File: src/rtl/output_buffer_pkg.sv
// Shared constants and helpers for the decrypted-stream output buffer.
// Holds the default character width, the end-of-message code and the level-width function.
package output_buffer_pkg;

    localparam int unsigned SYS_DWIDTH_DEF = 8;
    localparam logic [7:0]  EOM_CHAR_DEF   = 8'hFA;
    localparam int unsigned MSG_LEN_W      = 8;

    // A level counter must represent 0..depth inclusive, hence one bit above the pointer width.
    function automatic int unsigned level_width(input int unsigned depth);
        return $clog2(depth) + 1;
    endfunction

endpackage

File: src/rtl/sync_fifo_mem.sv
// DEPTH x DWIDTH storage array: one synchronous write port, one asynchronous read port.
// Contents are deliberately not reset.
module sync_fifo_mem
    import output_buffer_pkg::*;
#(
    parameter int unsigned DWIDTH = SYS_DWIDTH_DEF,
    parameter int unsigned DEPTH  = 16
) (
    input  logic                     clk,
    input  logic                     we,
    input  logic [$clog2(DEPTH)-1:0] waddr,
    input  logic [DWIDTH-1:0]        wdata,
    input  logic [$clog2(DEPTH)-1:0] raddr,
    output logic [DWIDTH-1:0]        rdata
);

    logic [DWIDTH-1:0] mem_q [DEPTH];

    always_ff @(posedge clk) begin
        if (we) begin
            mem_q[waddr] <= wdata;
        end
    end

    assign rdata = mem_q[raddr];

endmodule

File: src/rtl/output_buffer.sv
// Output FIFO for the decrypted character stream, with overflow tracking and
// end-of-message detection that reports the length of each completed message.
module output_buffer
    import output_buffer_pkg::*;
#(
    parameter int unsigned            SYS_DWIDTH = SYS_DWIDTH_DEF,
    parameter int unsigned            DEPTH      = 16,
    parameter logic [SYS_DWIDTH-1:0]  EOM_CHAR   = SYS_DWIDTH'(EOM_CHAR_DEF)
) (
    input  logic                          clk,
    input  logic                          rst_n,
    input  logic [SYS_DWIDTH-1:0]         data_i,
    input  logic                          valid_i,
    output logic [SYS_DWIDTH-1:0]         data_o,
    output logic                          valid_o,
    input  logic                          ready_i,
    output logic [level_width(DEPTH)-1:0] level,
    output logic                          full,
    output logic                          empty,
    output logic                          overflow,
    output logic                          msg_done,
    output logic [MSG_LEN_W-1:0]          msg_len
);

    localparam int unsigned           AW        = $clog2(DEPTH);
    localparam int unsigned           LW        = level_width(DEPTH);
    localparam logic [LW-1:0]         LevelFull = LW'(DEPTH);
    localparam logic [MSG_LEN_W-1:0]  CntMax    = '1;

    logic [AW-1:0]        wr_ptr_q, wr_ptr_d;
    logic [AW-1:0]        rd_ptr_q, rd_ptr_d;
    logic [LW-1:0]        level_q, level_d;
    logic                 overflow_q, overflow_d;
    logic [MSG_LEN_W-1:0] cnt_q, cnt_d;
    logic [MSG_LEN_W-1:0] msg_len_q, msg_len_d;
    logic                 msg_done_q, msg_done_d;

    logic push, pop, drop, is_eom;

    assign full    = (level_q == LevelFull);
    assign empty   = (level_q == '0);
    assign valid_o = ~empty;
    assign level   = level_q;

    // A pop frees a slot in the same cycle, so a full FIFO still accepts a concurrent push.
    assign pop    = valid_o & ready_i;
    assign push   = valid_i & (~full | pop);
    assign drop   = valid_i & ~push;
    assign is_eom = (data_i == EOM_CHAR);

    always_comb begin
        wr_ptr_d   = wr_ptr_q;
        rd_ptr_d   = rd_ptr_q;
        level_d    = level_q;
        overflow_d = overflow_q;
        cnt_d      = cnt_q;
        msg_len_d  = msg_len_q;
        msg_done_d = 1'b0;

        if (push) begin
            wr_ptr_d = wr_ptr_q + 1'b1;
        end
        if (pop) begin
            rd_ptr_d = rd_ptr_q + 1'b1;
        end

        unique case ({push, pop})
            2'b10:   level_d = level_q + LW'(1);
            2'b01:   level_d = level_q - LW'(1);
            default: level_d = level_q;
        endcase

        if (drop) begin
            overflow_d = 1'b1;
        end

        // Dropped characters, including a dropped terminator, leave the message state untouched.
        if (push) begin
            if (is_eom) begin
                msg_len_d  = cnt_q;
                cnt_d      = '0;
                msg_done_d = 1'b1;
            end else if (cnt_q != CntMax) begin
                cnt_d = cnt_q + 1'b1;
            end
        end
    end

    always_ff @(posedge clk or negedge rst_n) begin
        if (!rst_n) begin
            wr_ptr_q   <= '0;
            rd_ptr_q   <= '0;
            level_q    <= '0;
            overflow_q <= 1'b0;
            cnt_q      <= '0;
            msg_len_q  <= '0;
            msg_done_q <= 1'b0;
        end else begin
            wr_ptr_q   <= wr_ptr_d;
            rd_ptr_q   <= rd_ptr_d;
            level_q    <= level_d;
            overflow_q <= overflow_d;
            cnt_q      <= cnt_d;
            msg_len_q  <= msg_len_d;
            msg_done_q <= msg_done_d;
        end
    end

    assign overflow = overflow_q;
    assign msg_done = msg_done_q;
    assign msg_len  = msg_len_q;

    sync_fifo_mem #(
        .DWIDTH (SYS_DWIDTH),
        .DEPTH  (DEPTH)
    ) u_mem (
        .clk   (clk),
        .we    (push),
        .waddr (wr_ptr_q),
        .wdata (data_i),
        .raddr (rd_ptr_q),
        .rdata (data_o)
    );

endmodule

File: config.mk
export PLATFORM = asap7
export DESIGN_NAME = output_buffer
export DESIGN_NICKNAME = d
export VERILOG_FILES = /design/src/rtl/output_buffer_pkg.sv /design/src/rtl/sync_fifo_mem.sv /design/src/rtl/output_buffer.sv
export SDC_FILE = /design/constraint.sdc
export NUM_CORES = 1
export LEC_CHECK = 0
export ABC_AREA = 1
export ABC_CLOCK_PERIOD_IN_PS = 600
export CAP_MARGIN = 20
export CORE_MARGIN = 1.2
export CORE_UTILIZATION = 35
export CORNER = BC
export DETAILED_ROUTE_END_ITERATION = 8
export DONT_BUFFER_PORTS = 1
export PLACE_DENSITY = 0.56
export SETUP_SLACK_MARGIN = 2.0
export SYNTH_ARGS = -nofsm -noshare
export SYNTH_HDL_FRONTEND = slang
export SYNTH_SLANG_ARGS = --single-unit
File: constraint.sdc
# times in ps, capacitances in fF
create_clock -name clk -period 600 [get_ports clk]
set_clock_uncertainty 5 [all_clocks]
set_input_delay 30 -clock clk [delete_from_list [all_inputs] [get_ports clk]]
set_output_delay 30 -clock clk [all_outputs]
set_load 1 [all_outputs]
== Yosys cells after proc, flatten, opt, wreduce, memory -nomap -nowiden ==
Memories as Yosys holds them, arrays and structs flattened.
Cells that the tools add are included.

* Multiplexer cells: 7
* Add/sub/neg operators: 5
* Bitwise logic cells: 7
* Equal/unequal tests: 5
* Reductions and logical operators: 5

{| class="wikitable"
|+ Operator list
! cell !! number
|-
| two-way mux 8 bit || 2
|-
| case mux 5 bit (2 select lines) || 1
|-
| adder 4 x 1 -> 4 bit (second input constant) || 2
|-
| adder 8 x 1 -> 8 bit (second input constant) || 1
|-
| equality test 8 bit (second input constant) || 1
|-
| != test 8 bit (second input constant) || 1
|-
| adder 5 x 1 -> 5 bit (second input constant) || 1
|-
| equality test 5 bit (second input constant) || 1
|-
| logical NOT 5 bit || 1
|-
| subtractor 5 x 1 -> 5 bit (second input constant) || 1
|-
| two-way mux 1 bit || 4
|-
| AND reduction 2 bit || 2
|-
| nonzero test 2 bit || 2
|-
| AND 1 bit || 3
|-
| inverter 1 bit || 3
|-
| equality test 2 x 1 -> 1 bit (second input constant) || 1
|-
| equality test 2 bit (second input constant) || 1
|-
| bitwise OR 1 bit || 1
|}

* RAM bits: 128
* Output and inout bits: 26
* Memories: 1
* Logic and storage cells: 37
* Bits in registers: 31

{| class="wikitable"
|+ Memory list
! name !! words !! bits a word !! read ports !! clocked after Yosys merged registers in !! wr ports !! line !! source
|-
| u_mem.mem_q || 16 || 8 || 1 || 0 || 1 || sync_fifo_mem.sv:17 || <nowiki>logic [DWIDTH-1:0] mem_q [DEPTH];</nowiki>
|}

== Longest topological paths before layout ==
Gate-level depths: netlist of the first run.

* Depth in word-level cells: 7
* Depth in mapped cells: 11

== Cells and area by module ==
Synthesis of the first run repeated with hierarchy kept, for this count alone.

* Cells, all modules: 910
* Area total of the unflattened synthesis: 122.312 µm²

{| class="wikitable"
|+ Modules (own cells, without submodules)
! module !! sequential area each (µm²) !! cells an instance !! instances !! area an instance (µm²)
|-
| sync_fifo_mem || 37.325 || 704 || 1 || 94.580
|-
| output_buffer || 11.751 || 206 || 1 || 27.731
|}

== Worst setup path after synthesis of the first run ==
Ideal clock, no wire load.

* Path type: reg-to-reg
* Start point: register level_q[2], in the netlist level[2]
* End point: register level_q[3], in the netlist level[3]
* Path buffers: 0
* Path slack: 332.6 ps
* Setup time: 14.7 ps
* Required time: 580.3 ps
* Cell stages (with the launch flop): 12
* Period minus slack after synthesis: 267.4 ps
* Arrival: 247.7 ps
* Cells stage by stage: DFFASRHQNx1 > NAND2x2 > NOR2x2 > AO21x1 > NOR2x1 > FAx1 > INVx1 > FAx1 > INVx1 > OAI21x1 > NAND2x1 > XOR2x2

* Cells in the longest elaborated chain, start to end: 7
* Elaborated cells on any way between the ends: 13
* Those cells by class: add/sub (2); eq/ne (3); mux (1); bitwise (5); reduce/logical (2)

{| class="wikitable"
|+ RTL lines
! item !! line !! source
|-
| start: declaration || output_buffer.sv:32 || <nowiki>logic [LW-1:0] level_q, level_d;</nowiki>
|-
| start signal: assignment || output_buffer.sv:101 || <nowiki>level_q <= level_d;</nowiki>
|-
| logical NOT 5 bit || output_buffer.sv:41 || <nowiki>assign empty = (level_q == '0);</nowiki>
|-
| inverter 1 bit || output_buffer.sv:42 || <nowiki>assign valid_o = ~empty;</nowiki>
|-
| AND 1 bit || output_buffer.sv:46 || <nowiki>assign pop = valid_o & ready_i;</nowiki>
|-
| bitwise OR 1 bit || output_buffer.sv:47 || <nowiki>assign push = valid_i & (~full | pop);</nowiki>
|-
| AND 1 bit || output_buffer.sv:47 ||
|-
| equality test 2 x 1 -> 1 bit or equality test 2 bit (tied branches) || output_buffer.sv:67 || <nowiki>unique case ({push, pop})</nowiki>
|-
| case mux 5 bit (2 select lines) or nonzero test 2 bit (tied branches) || n/a ||
|}

Several ways; a longest one is shown, not always the timed one.
A chain may end at the register's enable or synchronous reset.

== Worst setup path in the final report of the first run ==
* Start point: register rd_ptr_q[0]
* End point: output port data_o[6]

* Cells in the longest elaborated chain, start to end: 1

{| class="wikitable"
|+ RTL lines
! item !! line !! source
|-
| start: declaration || output_buffer.sv:31 || <nowiki>logic [AW-1:0] rd_ptr_q, rd_ptr_d;</nowiki>
|-
| start signal: assignment || output_buffer.sv:100 || <nowiki>rd_ptr_q <= rd_ptr_d;</nowiki>
|-
| memory read (16 x 8 bit) || n/a ||
|-
| end: declaration || output_buffer.sv:14 || <nowiki>output logic [SYS_DWIDTH-1:0] data_o,</nowiki>
|}

Every way passes these cells.

==> results of run 1 <==
power by group through the flow:
stage	Combinational [W]	Clock [W]	Sequential, W
after floorplan	0.000967	0	0.000870
after CTS	0.00108	0.000391	0.000885
after global routing	0.00113	0.000405	0.000896
final	0.00107	0.000387	0.000884
after detailed placement	0.00105	0	0.000898
after global placement	0.00105	0	0.000899
synth_stat cells:
cell type / number
INVx1: 60
OR4x1: 1
NOR2x2: 3
BUFx4f: 3
NOR3x1: 2
NAND2x2: 6
DFFHQNx1: 128
AO21x1: 136
NAND2x1: 150
AOI22x1: 10
INVx4: 1
AND4x1: 4
NAND3x1: 12
XOR2x2: 11
BUFx2: 42
BUFx6f: 1
TIEHIx1: 1
OAI21x1: 34
FAx1: 2
INVx2: 2
NOR2x1: 76
OA21x2: 122
DFFASRHQNx1: 31
AND3x1: 3
BUFx3: 9
BUFx12f: 1
AND2x2: 9
AOI21x1: 5
NAND3x2: 5
registers in the layout (all words and copies together) (netlist names):
name,flops
cnt_q,8
rd_ptr_q,4
u_mem.mem_q,128
msg_len,8
wr_ptr_q,4
level,5
overflow,1
msg_done,1
final timing paths:
check	startpoint	to
worst max-delay path	rd_ptr_q[0]	data_o[6]
max in group asynchronous	rst_n	wr_ptr_q[1]
min in group clk	data_i[1]	cnt_q[0]
worst max register to register	level[3]	cnt_q[0]
worst min register to register	level[1]	level[1]
worst min-delay path	rst_n	msg_done
critical path, stage by stage, from the launching register on:
cell and delay [ps]:
DFFASRHQNx1 46, BUFx3 60, NOR2x1 82, AOI22x1 21, AO21x1 17, AO21x1 17, NAND2x1 10
cells by family (layout without fill, tap and decap cells):
| family | Yosys count | after routing |
|---|---|---|
| buffers and inverters | 119 | 131 |
| adders and majority gates | 2 | 2 |
| xor gates and xnor gates | 11 | 11 |
| other | 1 | 31 |
| and+or+nand+nor | 271 | 271 |
| DFF | 159 | 159 |
| AOI/OAI and AO/OA | 307 | 307 |
per-stage QoR:
step           instance area (µm²)  hold slack, ps
5_1_grt                      124.9          0.7179
6_report                     124.9          -3.532
4_1_cts                      124.9         0.05583
3_5_place_dp                 116.2           10.29
3_3_place_gp                 116.2           10.24
2_1_floorplan                116.7           8.097
layout make-up:
cell class                 count  area, µm²  share of cell area
clock inverter                12      2.318             0.01856
tap                          132      3.849             0.03081
sequential                   159      49.08              0.3928
timing repair buffer          36      2.654             0.02124
tie                           31      1.356             0.01085
inverter                      63      2.858             0.02287
multi-input combinational    591      58.87              0.4712
clock buffer                  20      3.951             0.03163
per-layer routing:
layer / wire length, µm / vias to the layer above
M3: 1127 / 250
M4: 137 / 45
M1: - / 2869
M2: 1121 / 4287
M5: 41 / 0
M6: 0 / 0
M7: 0 / -
layout by cell type (no fill, tap or decap), types with 11 or more instances in the layout:
cell type / netlist / routed
AO21x1: 136 / 136
NOR2x1: 76 / 76
INVx1: 60 / 58
DFFHQNx1: 128 / 128
OA21x2: 122 / 122
DFFASRHQNx1: 31 / 31
NAND3x1: 12 / 12
BUFx10: 0 / 16
NAND2x1: 150 / 150
OAI21x1: 34 / 34
TIEHIx1: 1 / 31
XOR2x2: 11 / 11
BUFx2: 42 / 34
==> metrics, run 1 <==
simple-gate share of the synthesized area=0.2282; unrepaired setup endpoints after global routing=no; final core utilization=0.3876; DIE HEIGHT=20.56 µm; hold_ws=-3.532 ps; TritonRoute pass-1 iters=4; global-route wire length before repair=3763 µm; I/O Buffers=0; GRT M4 Usage=0.01973; failing checks=hold timing; vias per inst=7.137; CTS clk-pin slew, worst paths=13 ps; synthesized flop and latch total=159; adder-cell share of the synthesized area=0.003537; crit path max fanout=56; initial DRC count=130; worst skew pair latency=63 ps; P_leak=69.83 nW; Internal=0.001488 W; synth top area cells=DFFHQNx1 (32%), NAND2x1 (11%), OA21x2 (11%); P_sw=0.0008577 W; GP Congestion=0.5284; average size of a mapped cell=0.1327 µm²; Core ar.=322.4 µm²; via count=7451; Worst EP arrival=334 ps; DP HPWL=1442 µm; biggest area consumer among synthesized cells=DFFHQNx1; GRT Util Overall=0.07024; WL/cell=2.326 µm; cts hold-fix bufs=33; GR Util M2=0.1752; number of global-route vias before repair=6668; CTS tree=built; Synth Instances=870; largest net degree at the start of global routing=57; post-synthesis compound-gate area fraction=0.2630; root buf cell=BUFx4; layout cell share with drive strength beyond 1=0.2511; CP Data Required Time=565 ps; GR peak layer=M2; largest family of logic cells by synthesized area=compound AO/OA/AOI/OAI gates; clock buffer depth=2; total power=0.002346 W; DIE WIDTH=20.56 µm; maximum vdd drop=5970 µV; DRC viols=0; die area=422.7 µm²; initial core utilization=0.3581; max cap viols=0; xor-xnor portion of the synthesized cell area=0.01528; CTS Buf Count=17; Synth top area share=0.3234; GR Util M3=0.1336; nets@finish=913; # diodes=0; Worst setup SP type=flip-flop; Worst Tran Pin Value=219.5 ps; Slew Limit Fails=0; Post-Place Worst Slack=287.6 ps; Final ANT Viol Nets=0; path type of the worst min-delay path=input port to asynchronous set/reset pin; P&R area growth vs syn=8.235%; Reg2Reg Setup Slack=286 ps; upper clock frequency limit=2710 MHz; part of the Yosys area used for sequential elements=0.4252; Resized Gates After CTS=0; clock share of power=0.165; Logic pwr share=0.458; IO Pins=38; Worst Slack Setup Final=231.0 ps; Synth Warn #=1; final setup violation count=0; Setup crit end kind=primary output; postcts setup bufs=0; crit path time final=369.0 ps; Core Rows=66; critical setup path kind=flip-flop to primary output; htree depth=4; total negative setup slack=0 ps; R2R depth=8; Cell Area, Synth=115.4 µm²; fin crit share=0.6150; Net Sw Frac=0.3656; Reg power frac=0.377; CTS sink count=159; fin cells=1044; outcome=finished, violations left; # placed instances=978; Rel. slew slack=0.3141; final hold viol count=3; gr ovfl total=0; synth unique cells=29; Pwr per Cell Area=18780 mW/mm²; Fill cells=1561; WL final=2428 µm
No activity file was read; power rests on OpenSTA's default activity.
==> run 2: changes to the inputs <==
--- a/config.mk
+++ b/config.mk
@@ -6,14 +6,14 @@
 export NUM_CORES = 1
 export LEC_CHECK = 0
 export ABC_AREA = 1
-export ABC_CLOCK_PERIOD_IN_PS = 600
+export ABC_CLOCK_PERIOD_IN_PS = 300
 export CAP_MARGIN = 20
 export CORE_MARGIN = 1.2
 export CORE_UTILIZATION = 35
 export CORNER = BC
 export DETAILED_ROUTE_END_ITERATION = 8
 export DONT_BUFFER_PORTS = 1
-export PLACE_DENSITY = 0.56
+export PLACE_DENSITY = 0.58
 export SETUP_SLACK_MARGIN = 2.0
 export SYNTH_ARGS = -nofsm -noshare
 export SYNTH_HDL_FRONTEND = slang
==> constraint.sdc (replaced) <==
# times in ps, capacitances in fF
create_clock -name clk -period 300 [get_ports clk]
set_clock_uncertainty 5 [all_clocks]
set_input_delay 15 -clock clk [delete_from_list [all_inputs] [get_ports clk]]
set_output_delay 15 -clock clk [all_outputs]
set_load 1 [all_outputs]
==> run 2 against run 1 <==
Net effect:
- the run now ends clean
- first-iteration DRC count grew 7.7%
- hold slack gained 7.8 ps
- critical path depth grew 1
- power grew 110%
- final area grew 4.1%
- non-clock buffer count grew 44
- global-route usage is essentially flat
- via count grew 0.95%
- routed wire length grew 0.41%
- setup slack lost 220 ps
- core utilization grew 1.6 points
- sequential cell count is the same
- critical path type unchanged
- largest power group unchanged
==> metrics, run 2 (synthesized netlist as in run 1, its figures left out) <==
Worst EP arrival=266 ps (-68 ps); Core Rows=66 (unchanged); P&R area growth vs syn=12.69%; fin crit share=0.9521; Worst setup SP type=flip-flop; GP Congestion=0.5416 (+2.5%); Worst Slack Setup Final=14.36 ps (-216.6 ps); CTS Buf Count=17 (unchanged); DIE HEIGHT=20.56 µm (unchanged); P_leak=74.89 nW (+7.2%); WL M4=207 µm (+51%); gr ovfl total=0 (unchanged); final core utilization=0.4035 (+0.01597); path type of the worst min-delay path=input port to flip-flop; Fill cells=1558 (-0.19%); final instance area=130.1 µm² (+4.1%); WL M3=1110 µm (-1.5%); unrepaired setup endpoints after global routing=no; final setup violation count=0 (unchanged); largest net degree at the start of global routing=45 (-21%); Core ar.=322.4 µm² (unchanged); clock buffer depth=2 (unchanged); vias per inst=6.914 (-3.1%); critical setup path kind=flip-flop to primary output; global-route wire length before repair=3772 µm (+0.24%); IO Pins=38 (unchanged); placed inst area=118.1 µm² (+1.6%); CTS sink count=159 (unchanged); upper clock frequency limit=3501 MHz; Pwr per Cell Area=37500 mW/mm² (+100%); multi-input logic area=58.87 µm² (unchanged); DIE WIDTH=20.56 µm (unchanged); Post-Place Worst Slack=21.52 ps (-266.1 ps); worst skew pair latency=64 ps (about the same); root buf cell=BUFx4; final hold viol count=0 (-3); GRT Util Overall=0.07064 (+0.0004095); Rel. slew slack=0.6429 (+0.3288); WL final=2438 µm (+0.41%); via count=7522 (+0.95%); DP HPWL=1518 µm (+5.3%); nets@finish=957 (+4.8%); Worst Tran Pin Value=114.3 ps (-105.2 ps); WL M2=1078 µm (-3.8%); CTS clk-pin slew, worst paths=13 ps (about the same); Reg area=49.08 µm² (unchanged); WL/cell=2.241 µm (-3.6%); layout cell share with drive strength beyond 1=0.2856 (+0.03447); DRC viols=0 (unchanged); TritonRoute pass-1 iters=4 (unchanged); outcome=completed; crit path max fanout=31 (-45%); most common cell after layout, fill and taps aside=NAND2x1; CP Data Required Time=280 ps (-285 ps); Largest Register=u_mem.mem_q; die area=422.7 µm² (unchanged); htree depth=4 (unchanged); I/O Buffers=0 (unchanged); maximum vdd drop=7663 µV (+28%); Final ANT Viol Nets=0 (unchanged); max cap viols=0 (unchanged); Slew Limit Fails=0 (unchanged); total negative setup slack=0 ps (unchanged); crit path time final=285.6 ps; max FFs per register=128 (unchanged); Setup crit end kind=primary output; initial DRC count=140 (+7.7%); most frequent cells in the layout=NAND2x1 (150), AO21x1 (136), DFFHQNx1 (128); CTS tree=built; total power=0.004878 W (+110%); number of global-route vias before repair=6733 (+0.97%); # diodes=0 (unchanged); initial core utilization=0.3581 (unchanged)
-- run 2: cell types whose count changed in the layout (fill, tap and decap cells not counted), sizes merged --
cell and delta:
BUF +48, CKINVDC -2, INV -2
-- run 2: metrics by stage --
step / cells / hold slack [ps]
after global routing: 1088 / 3.580
after CTS: 1086 / 1.674
after floorplan: 900 / -6.904
final: 1088 / 4.244
after global placement: 994 / -5.706
after detailed placement: 994 / -5.771
-- run 2: critical path, cell delays in order, from the launching register on --
cell and delay (ps):
DFFASRHQNx1 56, INVx4 23, BUFx6f 29, AO21x1 22
AO21x1 15, AO21x1 18, AO21x1 17, NAND2x1 11
-- run 2: where the power goes --
part | leakage, nW | total (W) | internal, W | switching [W]
sequential | 21.8 | 0.00176 | 0.00146 | 0.000298
combinational | 46.8 | 0.00220 | 0.00112 | 0.00108
clock | 6.29 | 0.000926 | 0.000569 | 0.000356
total | 74.9 | 0.00488 | 0.00315 | 0.00173
-- run 2: what timing repair did --
| item | CTS | global route |
|---|---|---|
| resized for setup | 1 | 7 |
| hold buffers | 60 | 0 |
| setup buffers | 0 | 2 |
| hold endpoints to repair | 182 | 0 |
| setup endpoints to repair | 2 | 8 |
| pin swaps | 0 | 1 |
-- run 2: final cells by class --
cell class,count,share of cell area
tie cells,31,0.01042
well taps,132,0.02959
multi-input cells,591,0.4526
repair buffers,80,0.05245
clock inverters,8,0.01121
inverters,63,0.02230
flip-flops and latches,159,0.3773
clock buffers,24,0.04416
-- run 2: final timing paths --
kind	slack, ps	cells past startpoint	end	start
setup / recovery	14	7	data_o[5]	rd_ptr_q[1]
hold / removal	4	4	u_mem.mem_q[13][5]	data_i[5]
setup reg to reg	20	11	level[3]	level[2]
hold reg to reg	36	1	level[1]	level[1]
max in group asynchronous	254	5	rd_ptr_q[0]	rst_n
min in group asynchronous	8	5	overflow	rst_n
-- run 2: per-layer routing --
| metal | track usage | part of all wire | up-vias |
|---|---|---|---|
| M5 | 0.01468 | 0.017 | 0 |
| M1 | - | - | 2956 |
| M2 | 0.1740 | 0.44 | 4201 |
| M7 | 0 | 0 | - |
| M3 | 0.1313 | 0.46 | 316 |
| M6 | 0 | 0 | 0 |
| M4 | 0.02507 | 0.085 | 49 |
